<file path="config.mk">
export PLATFORM = ihp-sg13g2
export DESIGN_NAME = seq_pattern_tx
export DESIGN_NICKNAME = d
export VERILOG_FILES = /design/src/rtl/seq_pattern_tx.sv
export SDC_FILE = /design/constraint.sdc
export NUM_CORES = 1
export LEC_CHECK = 0
export ABC_AREA = 1
export BUFFER_PORTS_ARGS = -buffer_cell sg13g2_buf_1
export CAP_MARGIN = 15
export CORE_ASPECT_RATIO = 1.5
export CORE_MARGIN = 20
export CORE_UTILIZATION = 30
export CTS_BUF_LIST = sg13g2_buf_2 sg13g2_buf_4 sg13g2_buf_8
export CTS_CLUSTER_SIZE = 7
export DETAILED_ROUTE_END_ITERATION = 12
export GPL_ROUTABILITY_DRIVEN = 0
export SETUP_SLACK_MARGIN = 0.5
export SYNTH_ARGS = -nofsm -noshare
export SYNTH_HDL_FRONTEND = slang
export SYNTH_SLANG_ARGS = --single-unit
export TNS_END_PERCENT = 1
</file>
<file path="constraint.sdc">
create_clock -name clk -period 1.35 [get_ports clk]
set_input_delay 0.2025 -clock clk [delete_from_list [all_inputs] [get_ports clk]]
set_output_delay 0.2025 -clock clk [all_outputs]
set_load 0.01 [all_outputs]
</file>
<file path="src/rtl/seq_pattern_tx.sv">
// Serial pattern transmitter: latches a WIDTH-bit pattern and a repeat count on start,
// then shifts the pattern out MSB-first, back-to-back, flagging bits with valid and ending with done.
module seq_pattern_tx #(
  parameter int WIDTH = 8,
  parameter int REP_W = 4
) (
  input  logic             clk,
  input  logic             rst,
  input  logic             start,
  input  logic [WIDTH-1:0] pattern,
  input  logic [REP_W-1:0] count,
  output logic             dout,
  output logic             valid,
  output logic             busy,
  output logic             done
);

  localparam int BW = (WIDTH > 1) ? $clog2(WIDTH) : 1;

  typedef enum logic [1:0] {
    IDLE  = 2'd0,
    SHIFT = 2'd1,
    DONE  = 2'd2
  } state_t;

  state_t           state_r;
  logic [WIDTH-1:0] shreg_r;
  logic [WIDTH-1:0] reload_r;
  logic [REP_W-1:0] rep_r;
  logic [BW-1:0]    bit_r;

  // Burst FSM: shift register holds the current repetition with its MSB already on dout.
  always_ff @(posedge clk) begin
    if (!rst) begin
      state_r  <= IDLE;
      shreg_r  <= '0;
      reload_r <= '0;
      rep_r    <= '0;
      bit_r    <= '0;
      dout     <= 1'b0;
      valid    <= 1'b0;
      busy     <= 1'b0;
      done     <= 1'b0;
    end else begin
      case (state_r)
        IDLE: begin
          dout  <= 1'b0;
          valid <= 1'b0;
          busy  <= 1'b0;
          done  <= 1'b0;
          if (start) begin
            if (count != '0) begin
              shreg_r  <= pattern;
              reload_r <= pattern;
              rep_r    <= count;
              bit_r    <= BW'(WIDTH - 1);
              dout     <= pattern[WIDTH-1];
              valid    <= 1'b1;
              busy     <= 1'b1;
              state_r  <= SHIFT;
            end else begin
              busy    <= 1'b1;
              done    <= 1'b1;
              state_r <= DONE;
            end
          end else begin
            state_r <= IDLE;
          end
        end

        SHIFT: begin
          busy <= 1'b1;
          done <= 1'b0;
          if (bit_r != '0) begin
            shreg_r <= {shreg_r[WIDTH-2:0], 1'b0};
            dout    <= shreg_r[WIDTH-2];
            valid   <= 1'b1;
            bit_r   <= bit_r - BW'(1);
          end else if (rep_r > REP_W'(1)) begin
            // Next repetition starts with no gap cycle.
            shreg_r <= reload_r;
            dout    <= reload_r[WIDTH-1];
            valid   <= 1'b1;
            rep_r   <= rep_r - REP_W'(1);
            bit_r   <= BW'(WIDTH - 1);
          end else begin
            dout    <= 1'b0;
            valid   <= 1'b0;
            done    <= 1'b1;
            state_r <= DONE;
          end
        end

        DONE: begin
          dout    <= 1'b0;
          valid   <= 1'b0;
          busy    <= 1'b0;
          done    <= 1'b0;
          state_r <= IDLE;
        end

        default: begin
          dout    <= 1'b0;
          valid   <= 1'b0;
          busy    <= 1'b0;
          done    <= 1'b0;
          state_r <= IDLE;
        end
      endcase
    end
  end

endmodule

</file>
Word level (Yosys, flattened, before mapping)
Index checks and enable logic that the tools add are counted.

Register bits: 28. Input bits: 15. Output and inout port bits: 4. Logic and storage cells: 64.

$add $sub $neg: 2. $lt $le $gt $ge: 1. Eq/ne operators: 7. Multiplexer cells: 37. Reduce and logical (&&, ||, !) cells: 8.

Operator list (number): $mux W7 (4); $mux W4 (4); $pmux W7 S2 (1); $mux W1 (13); $mux W3 (4); $ne A2 B2 Y1 const B (5); $mux W2 (4); $pmux W1 S2 (4); $pmux W4 S2 (1); $pmux W3 S2 (1); $reduce_and A5 Y1 (1); $gt A4 B1 Y1 const B (1); $pmux W2 S2 (1); $reduce_and A4 Y1 (1); $reduce_bool A4 Y1 (1); $sub A4 B1 Y4 const B (1); $ne A3 B3 Y1 const B (1); $reduce_and A3 Y1 (1); $reduce_bool A3 Y1 (1); $sub A3 B1 Y3 const B (1); $eq A2 B1 Y1 const B (1); $logic_not A2 Y1 (1); $reduce_and A2 Y1 (1); $reduce_bool A2 Y1 (1).

Longest topological paths before layout
Gate-level depths: netlist of the first run.

Depth in word-level cells: 4. Gate-level depth with buffers: 9. Depth with buffers taken out: 9.

Worst setup path after synthesis of the first run
No wires, ideal clock.

Path type: reg2reg. From: register bit_r[0]. To: register bit_r[0]. Library setup time: 0.124 ns. Arrival: 0.815 ns. Required time: 1.226 ns. Setup slack: 0.411 ns. Cell stages (with the launch flop): 9. Path buffers: 1. Period minus slack after synthesis: 0.939 ns. Path through: dfrbpq_1 nor2_2 nand2b_2 nand2_2 nand2_2 nor2_2 buf_8 nand2_1 a21oi_1.

Word-level cells in the longest chain between the ends: 3. Elaborated cells on any way between the ends: 6. Those cells by class: add/sub: 1; eq/ne: 1; mux: 2; reduce/logical: 2.

RTL lines: from (decl) (RTL line 30) `logic [BW-1:0] bit_r;`; from (signal assigned) (RTL line 56) `bit_r <= BW'(WIDTH - 1);`; from (signal assigned) (RTL line 78) `bit_r <= bit_r - BW'(1);`; from (signal assigned) (RTL line 85) `bit_r <= BW'(WIDTH - 1);`; $sub A3 B1 Y3 or $reduce_bool A3 Y1 (tied branches) (RTL line 78, 74); $mux W3 or $ne A3 B3 Y1 (tied branches); $pmux W3 S2 or $reduce_and A4 Y1 (tied branches).

Several ways; a longest one is shown, not always the timed one. A chain may end at the register's enable or synchronous reset.

Worst setup path after layout of the first run
From: register state_r[0]. To: register shreg_r[5].

Word-level cells in the longest chain between the ends: 3. Elaborated cells on any way between the ends: 8. Those cells by class: eq/ne: 4; mux: 1; reduce/logical: 3.

RTL lines: from (decl) (RTL line 26) `state_t state_r;`; from (signal assigned) (RTL line 35) `state_r <= IDLE;`; from (signal assigned) (RTL line 60) `state_r <= SHIFT;`; from (signal assigned) (RTL line 64) `state_r <= DONE;`; $eq A2 B1 Y1 or $logic_not A2 Y1 (tied branches) (RTL line 45) `case (state_r)`; $ne A3 B3 Y1 (no line), or another cell as far along; $reduce_and A4 Y1 (no line); to (signal assigned) (RTL line 53) `shreg_r <= pattern;`; to (signal assigned) (RTL line 75) `shreg_r <= {shreg_r[WIDTH-2:0], 1'b0};`; to (signal assigned) (RTL line 81) `shreg_r <= reload_r;`; to (decl) (RTL line 27) `logic [WIDTH-1:0] shreg_r;`.

Several ways; a longest one is shown, not always the timed one.

==> results of run 1 <==
-- cells in the mapped netlist, types with 2 or more instances --
library cell and instances:
dfrbpq_1 28, a21oi_1 17, nor2_2 4, buf_2 2
o21ai_1 11, nand2b_1 11, nand2_2 4, inv_1 21
buf_1 3, nand2_1 40, nor3_1 3, nand3_1 12
nor2b_1 5, nor2_1 38, inv_2 2
-- flip-flops by register name, indices dropped and copies added, names as in the netlist --
register  cells
bit_r         3
shreg_r       7
dout          1
reload_r      8
state_r       2
valid         1
done          1
busy          1
rep_r         4
-- metal layers --
layer	wire [microns]	GRT usage [%]	part of all wire (%)
Metal3	1900	5.29	37
Metal2	3220	11.3	62
Metal5	0	0	0
Metal4	76	0	1.5
-- metrics by stage --
| stage | area [sq um] | util, % | power, mW | worst slack (ps) |
|---|---|---|---|---|
| 3_3_place_gp | 3170 | 35.5 | 2.46 | 233 |
| 2_1_floorplan | 3010 | - | 2.24 | 415 |
| 5_1_grt | 3450 | 38.6 | 3.16 | 291 |
| 6_report | 3450 | 38.6 | 2.99 | 377 |
| 3_5_place_dp | 3170 | 35.5 | 2.48 | 217 |
| 4_1_cts | 3450 | 38.6 | 3.00 | 394 |
-- timing repair --
item                       4_1_cts  5_1_grt
setup buffers                   13        0
setup endpoints to repair       25       26
hold endpoints to repair         0        0
pin swaps                       10        2
resized for setup               20        1
-- worst paths after layout --
check	from	depth (start not counted)	end	slack [ps]
worst max-delay path	state_r[0]$_SDFFE_PN0P_	9	shreg_r[5]$_SDFFE_PN0P_	380
worst min-delay path	pattern[6]	3	reload_r[6]$_SDFFE_PN0P_	170
worst max register to register	state_r[0]$_SDFFE_PN0P_	9	shreg_r[5]$_SDFFE_PN0P_	380
worst min register to register	reload_r[2]$_SDFFE_PN0P_	2	reload_r[2]$_SDFFE_PN0P_	300
-- tightest hold or removal path, cell delays in order --
cell and delay, ps:
buf_1 50, inv_1 40, a21oi_1 50
-- cells by family after synthesis --
logic type,count (synthesis),synth area share (%)
flops,28,48.9
buf+inv,29,6.86
other cells,1,0.259
simple gates,119,34.4
xor+xnor,1,0.517
compound gates,28,9.06
-- cell type report --
cell class | count | share of cell area [%]
sequential | 28 | 40.1
clock buffer | 8 | 2.89
timing repair buffer | 42 | 10.9
multi-input combinational | 148 | 36.4
inverter | 23 | 3.84
tie | 28 | 5.89
-- power by group --
part	internal, mW	switching, mW
logic	0.458	0.606
clock network	0.180	0.181
registers	1.47	0.0896
==> out/metrics.yaml, run 1 <==
grt_remaining_overflow: 0
critPathTopFamily: "simple AND/OR/NAND/NOR gates"
num_io_pins: 19
firstDrtPassIters: 4
timing_worst_slew_pin_value_ps: 303
ys_seq_elements: 28
cp_num_buf_inv: 3
finalClockSkew_ps: 4.08
hold_path.class: "in2reg"
critical_path.most_common_cell: "nor2_1"
drv_slew: 0
final.min_clock_period_ps: 973
filler_cell_count: 613
worst_ep_required_time_ps: 1440
critical-path-max-stage-delay_ps: 200
portBuffers: 18
tap_cells: 0
post-route-period-util_pct: 72.1
max-clock-path-buffers: 2
layout.nets: 291
first_global_vias: 1328
synth_cells: 206
grt_setup_unrepaired: "yes"
maxClockFrequency_mhz: 1030
synthesis.area_sq_um: 2810
num_vias: 1330
clock_latency_ps: 200
timing.slew.headroom_pct: 87.9
multi_input_comb_area_sq_um: 1260
post-route-drc-count: 0
critical_path.endpoint_type: "register"
cts.reportedPaths.clkPinSlew_ps: 50
final_hold_viol_count: 0
pins_over_their_fanout_limit: 0
final-instance-count-excl-fill: 277
vdd.ir_drop.worst_mv: 11.3
finalSetupTns_ps: 0
crit_arrival_ps: 1060
cts_tree: "done"
floorplan.initialDensity_pct: 31.4
post_synth.cell_area_avg_sq_um: 13.6
coreArea_sq_um: 8930
dp_hpwl_mm: 3.99
run_status: "completed"
floorplan.die.width_microns: 119
synthFlopType: "dfrbpq_1"
synth_top_area_share_pct: 48.9
startpoint_type: "register"
grt_first_pass_wirelength_mm: 8.29
finalHoldWorstSlack_ps: 174
antenna_violating_nets_post_route: 0
synth.yosys.seq_area_share_pct: 48.9
grt_start_max_net_pins: 9
crit_path_cell_trace: "inv_2 -> nor2_2 -> nand2_2 -> buf_8 -> buf_8 -> nor2_1 -> nor2_1 -> nor2_1 -> nor2_1"
placementRows: 30
worst_setup_path_class: "reg2reg"
cts_root_buf: "buf_4"
initial_antenna_violation_count: 0
h-tree-depth: 2
yosys-top-cells-area: "dfrbpq_1 49%, nand2_1 10%, nor2_1 9.8%"
synth.lib_cells_used.distinct: 20
max_cap_violations: 0
power.static_leakage_nw: 347
area_growth_pct: 23.0
drive_gt1_share_pct: 15.5
mostFrequentLayoutCells: "37 x nor2_1, 35 x nand2_1, 33 x buf_1"
critical_path_slowest_stage_cell: "dfrbpq_2"
die_y_microns: 158
vias_per_cell: 4.80
critPathMaxFanout: 6
layout.cells.most_common: "nor2_1"
die-area_sq_um: 18800
power_per_cell_area_nw_per_um2: 867
cts_made_buffers: 5
track_usage_pct: 3.99
post-synth-top-area-cell: "dfrbpq_1"
num_antenna_cells: 0
place_inst: 256
drt-wirelength-per-cell_microns: 18.7
cts.hold.buffers_added: 0
cts.sinks: 28
timing.final.setup_violations: 0
first_drt_iteration_drcs: 51
yosysWarnings: 1
ff_latch_area_sq_um: 1380
totalWireLength_mm: 5.19
Note: power is estimated with default switching activity, not from simulation.
==> run 2: changes to the inputs <==
==> constraint.sdc (replaced) <==
create_clock -name clk -period 0.9 [get_ports clk]
set_input_delay 0.135 -clock clk [delete_from_list [all_inputs] [get_ports clk]]
set_output_delay 0.135 -clock clk [all_outputs]
set_load 0.01 [all_outputs]
==> run 2 against run 1 <==
  * Wire length is essentially flat
  * Power grew 56%
  * Register-to-register slack lost 450 ps
  * Flip-flop and latch count is the same
  * Core utilization grew 3.0 points
  * The flow now finishes with violations (negative setup slack)
  * Global-route usage shrank 0.097 points
==> out/metrics.yaml, run 2 (synthesis results as in run 1) <==
biggestRegsByFlops: "reload_r: 8 flops, shreg_r: 7 flops, rep_r: 4 flops"
num_antenna_cells: 0
initial_antenna_violation_count: 0
finalClockSkew_ps: 5.29
critical_path.endpoint: "rep_r[2]$_SDFFE_PN0P_"
postLayoutSetupSlackWorst_ps: -71.4
reg2regPathDepth: 7
pins_over_their_fanout_limit: 0
die_y_microns: 158
critPathMaxFanout: 6
drive_gt1_share_pct: 19.5
placementRows: 30
antenna_violating_nets_post_route: 0
hold_path.class: "in2reg"
firstDrtPassIters: 4
finalSetupTns_ps: -1060
final_hold_viol_count: 0
h-tree-depth: 2
pre_cts_slack_ps: -157
area_growth_pct: 32.4
tap_cells: 0
failed_checks: "negative setup slack"
max_cap_violations: 0
setup.reg_to_reg.worst_slack_ps: -70
layout.core_utilization_pct: 41.6
register_ranked_first_by_flip_flop_count: "reload_r"
r2r-end: "rep_r[2]$_SDFFE_PN0P_"
grt_setup_unrepaired: "yes"
metal2_layer_wirelength_in_the_final_routing_mm: 3.15
critical-path-max-stage-delay_ps: 190
maxClockFrequency_mhz: 1030
crit_arrival_ps: 1060
startpoint_type: "register"
portBuffers: 18
grt_remaining_overflow: 0
metal4RoutedLength_microns: 56
drv_slew: 0
totalWireLength_mm: 5.20
cts.hold.buffers_added: 0
grt_first_pass_wirelength_mm: 8.20
post-route-drc-count: 0
worst_ep_required_time_ps: 990
num_vias: 1460
cts.sinks: 28
crit_path_cell_trace: "inv_2 -> nor2_2 -> nand2_2 -> buf_1 -> a21oi_1 -> nand2_1 -> nor2b_1"
metal3WireLength_mm: 1.98
grt_start_max_net_pins: 9
largest_register_ff_count: 8
layout.nets: 319
vias_per_cell: 4.82
floorplan.initialDensity_pct: 31.4
track_usage_pct: 3.89
num_io_pins: 19
combinationalPowerShare_pct: 39.6
cts_made_buffers: 5
post-route-period-util_pct: 108
floorplan.die.width_microns: 119
vdd.ir_drop.worst_mv: 15.3
cts_root_buf: "buf_4"
critical_path_slowest_stage_cell: "dfrbpq_2"
final-instance-count-excl-fill: 303
max-clock-path-buffers: 2
drt-wirelength-per-cell_microns: 17.1
critical_path.endpoint_type: "register"
cts.reportedPaths.clkPinSlew_ps: 50
cts_tree: "done"
run_status: "finished, violations left"
p_int_mw: 3.30
first_global_vias: 1448
dp_hpwl_mm: 4.08
die-area_sq_um: 18800
coreArea_sq_um: 8930
first_drt_iteration_drcs: 32
final.min_clock_period_ps: 971
timing_worst_slew_pin_value_ps: 160
clock_latency_ps: 200
p_clk_share_pct: 10.5
timing.slew.headroom_pct: 93.6
power.static_leakage_nw: 333
power_per_cell_area_nw_per_um2: 1250
worst_setup_path_start: "state_r[0]$_SDFFE_PN0P_"
layout.cells.most_common: "buf_1"
worstReg2RegStart: "state_r[0]$_SDFFE_PN0P_"
switching_share_pct: 29.1
filler_cell_count: 613
mostFrequentLayoutCells: "49 x buf_1, 35 x nor2_1, 30 x nand2_1"
p_switching_mw: 1.36
timing.final.setup_violations: 22
worst_setup_path_class: "reg2reg"
seq_power_share_pct: 49.9
place_inst: 287
==> run 2: cell types whose count changed in the layout (fill, tap and decap cells not counted), sizes merged <==
cell,change
buf,+26
==> run 2: through the flow <==
step / power, mW / instance area [sq um] / hold slack [ps]
floorplan: 3.36 / 3010 / 247
global placement: 3.86 / 3410 / 278
detailed placement: 3.89 / 3410 / 280
CTS: 4.56 / 3620 / 111
global route: 4.94 / 3710 / 123
finish: 4.66 / 3710 / 113
==> run 2: final cells by class <==
type	count	area (sq um)	share of cell area, %
inverters	23	131	3.52
repair buffers	70	630	17.0
clock buffers	6	81.6	2.20
multi-input cells	148	1290	34.7
tie cells	28	203	5.47
flip-flops and latches	28	1380	37.1
==> run 2: critical path, delay by kind of cell (launching register included) <==
kind / cells / cell delay (ps)
AND/OR/NAND/NOR: 4 / 410
buffers and inverters: 2 / 120
AO/OA/AOI/OAI: 1 / 130
flip-flops: 1 / 190
==> run 2: timing repair <==
item / 4_1_cts / 5_1_grt
pin swaps: 8 / 9
setup endpoints to repair: 32 / 32
gates resized for setup: 21 / 13
setup buffers: 5 / 5
==> run 2: worst min-delay path by stage <==
stage | from | endpoint | slack (ps) | cells after the start
3_3_place_gp | reload_r[4]$_SDFFE_PN0P_ | reload_r[4]$_SDFFE_PN0P_ | 280 | 2
4_1_cts | pattern[1] | reload_r[1]$_SDFFE_PN0P_ | 110 | 3
6_report | pattern[1] | reload_r[1]$_SDFFE_PN0P_ | 110 | 3
3_5_place_dp | reload_r[4]$_SDFFE_PN0P_ | reload_r[4]$_SDFFE_PN0P_ | 280 | 2
2_1_floorplan | pattern[0] | reload_r[0]$_SDFFE_PN0P_ | 250 | 2
5_1_grt | pattern[6] | reload_r[6]$_SDFFE_PN0P_ | 120 | 3
==> run 2: power by group through the flow <==
stage / clock [mW] / combinational (mW) / sequential [mW]
2_1_floorplan: 0 / 1.01 / 2.35
3_3_place_gp: 0 / 1.51 / 2.34
3_5_place_dp: 0 / 1.54 / 2.35
4_1_cts: 0.512 / 1.72 / 2.33
5_1_grt: 0.549 / 2.04 / 2.35
6_report: 0.487 / 1.84 / 2.33
==> run 2: metal layers <==
layer	share of wire, %	GRT usage, %
Metal2	61	10.7
Metal3	38	5.47
Metal4	1.1	0
Metal5	0	0
==> run 3: changes to the inputs <==
--- a/config.mk
+++ b/config.mk
@@ -15,7 +15,6 @@
 export CTS_CLUSTER_SIZE = 7
 export DETAILED_ROUTE_END_ITERATION = 12
 export GPL_ROUTABILITY_DRIVEN = 0
-export SETUP_SLACK_MARGIN = 0.5
 export SYNTH_ARGS = -nofsm -noshare
 export SYNTH_HDL_FRONTEND = slang
 export SYNTH_SLANG_ARGS = --single-unit
==> run 3 against run 2 <==
  * The run still ends with negative setup slack unresolved
  * Cell count shrank 0.66%
  * First-iteration DRC count rose by 28%
  * Power shrank 0.76%
  * Non-clock buffer count is 2 lower
  * Largest power group unchanged
  * Highest routed layer unchanged
==> out/metrics.yaml, run 3 (synthesis results as in run 1) <==
cts.hold.buffers_added: 0
max-clock-path-buffers: 2
metal4RoutedLength_microns: 63
power_per_cell_area_nw_per_um2: 1250
drt-wirelength-per-cell_microns: 17.0
pre_cts_slack_ps: -157
failed_checks: "negative setup slack"
num_antenna_cells: 0
metal2_layer_wirelength_in_the_final_routing_mm: 3.12
initial_antenna_violation_count: 0
vias_per_cell: 4.82
power.static_leakage_nw: 335
finalClockSkew_ps: 4.67
grt_start_max_net_pins: 9
track_usage_pct: 3.89
finish.instance_area_sq_um: 3690
coreArea_sq_um: 8930
timing.slew.headroom_pct: 93.2
antenna_violating_nets_post_route: 0
biggestRegsByFlops: "reload_r: 8 flops, shreg_r: 7 flops, rep_r: 4 flops"
area_growth_pct: 31.6
postLayoutSetupSlackWorst_ps: -74.6
mostFrequentLayoutCells: "52 x buf_1, 36 x nor2_1, 31 x nand2_1"
timing.final.setup_violations: 22
final-instance-count-excl-fill: 301
die_y_microns: 158
totalWireLength_mm: 5.13
multi_input_comb_area_sq_um: 1290
h-tree-depth: 2
first_global_vias: 1441
cts.sinks: 28
layout.nets: 317
register_ranked_first_by_flip_flop_count: "reload_r"
layout.cells.most_common: "buf_1"
floorplan.initialDensity_pct: 31.4
cts_tree: "done"
grt_setup_unrepaired: "yes"
startpoint_type: "register"
firstDrtPassIters: 4
first_drt_iteration_drcs: 41
timing_worst_slew_pin_value_ps: 172
pins_over_their_fanout_limit: 0
hold_path.class: "in2reg"
place_inst: 287
portBuffers: 18
worst_setup_path_class: "reg2reg"
die-area_sq_um: 18800
cts_made_buffers: 5
power_total_mw: 4.62
finalHoldWorstSlack_ps: 113
critical_path.endpoint_type: "register"
drv_slew: 0
ff_latch_area_sq_um: 1380
cts_root_buf: "buf_4"
highest-signal-layer: "Metal4"
crit_arrival_ps: 1050
grt_first_pass_wirelength_mm: 8.20
cts.reportedPaths.clkPinSlew_ps: 50
worst_ep_required_time_ps: 980
placementRows: 30
dp_hpwl_mm: 4.08
post-route-period-util_pct: 108
run_status: "finished, violations left"
vdd.ir_drop.worst_mv: 15.3
clock_latency_ps: 200
grt_remaining_overflow: 0
dpl-instance-area_sq_um: 3410
critPathMaxFanout: 5
tap_cells: 0
maxClockFrequency_mhz: 1030
final_hold_viol_count: 0
num_io_pins: 19
filler_cell_count: 611
floorplan.die.width_microns: 119
drive_gt1_share_pct: 17.6
num_vias: 1451
largest_register_ff_count: 8
metal3WireLength_mm: 1.95
max_cap_violations: 0
post-route-drc-count: 0
final.min_clock_period_ps: 975
==> run 3: cell types whose count changed in the layout (fill, tap and decap cells not counted), sizes merged <==
cell / change
buf: -2
==> run 3: routing by layer <==
metal   vias to the layer above  track usage, %
Metal1                      825               -
Metal2                      611            10.7
Metal3                       15            5.47
Metal4                        0               0
Metal5                        -               0
==> run 3: cell type report <==
class                   instances  share of cell area, %
inverters                      23                   3.54
multi-input cells             148                   35.0
clock buffers                   6                   2.21
flip-flops and latches         28                   37.4
tie cells                      28                   5.51
repair buffers                 68                   16.4
==> run 3: final timing paths <==
| path | from | endpoint | slack [ps] | depth (start not counted) |
|---|---|---|---|---|
| worst min-delay path | pattern[1] | reload_r[1]$_SDFFE_PN0P_ | 110 | 3 |
| worst max-delay path | state_r[0]$_SDFFE_PN0P_ | rep_r[3]$_SDFFE_PN0P_ | -70 | 9 |
| worst max register to register | state_r[0]$_SDFFE_PN0P_ | rep_r[3]$_SDFFE_PN0P_ | -70 | 9 |
| worst min register to register | reload_r[4]$_SDFFE_PN0P_ | reload_r[4]$_SDFFE_PN0P_ | 290 | 2 |
==> run 3: worst max-delay path, stage by stage (launching register included) <==
cell and delay [ps]:
dfrbpq_2 190, buf_1 70, nor3_2 110, nand2_2 100, buf_8 100, nand2_2 40
nand2_2 90, nand2_2 50, nand2_1 50, nor2_1 60
==> run 3: what timing repair did <==
| action | in CTS | in global routing |
|---|---|---|
| endpoints found under the setup margin | 23 | 26 |
| resized for setup | 15 | 13 |
| pin swaps | 8 | 9 |
| endpoints found under the hold margin | 0 | 0 |
| setup buffers | 5 | 4 |
==> run 3: metrics by stage <==
stage	TNS (ps)	utilization [%]
2_1_floorplan	-173	-
3_3_place_gp	-1360	38.2
3_5_place_dp	-1600	38.2
4_1_cts	-938	40.2
5_1_grt	-2700	41.3
6_report	-1050	41.3
==> run 3: where the power goes <==
| part | switching, mW | internal [mW] |
|---|---|---|
| clock | 0.261 | 0.227 |
| combinational | 0.967 | 0.842 |
| sequential | 0.119 | 2.21 |
| total | 1.35 | 3.27 |
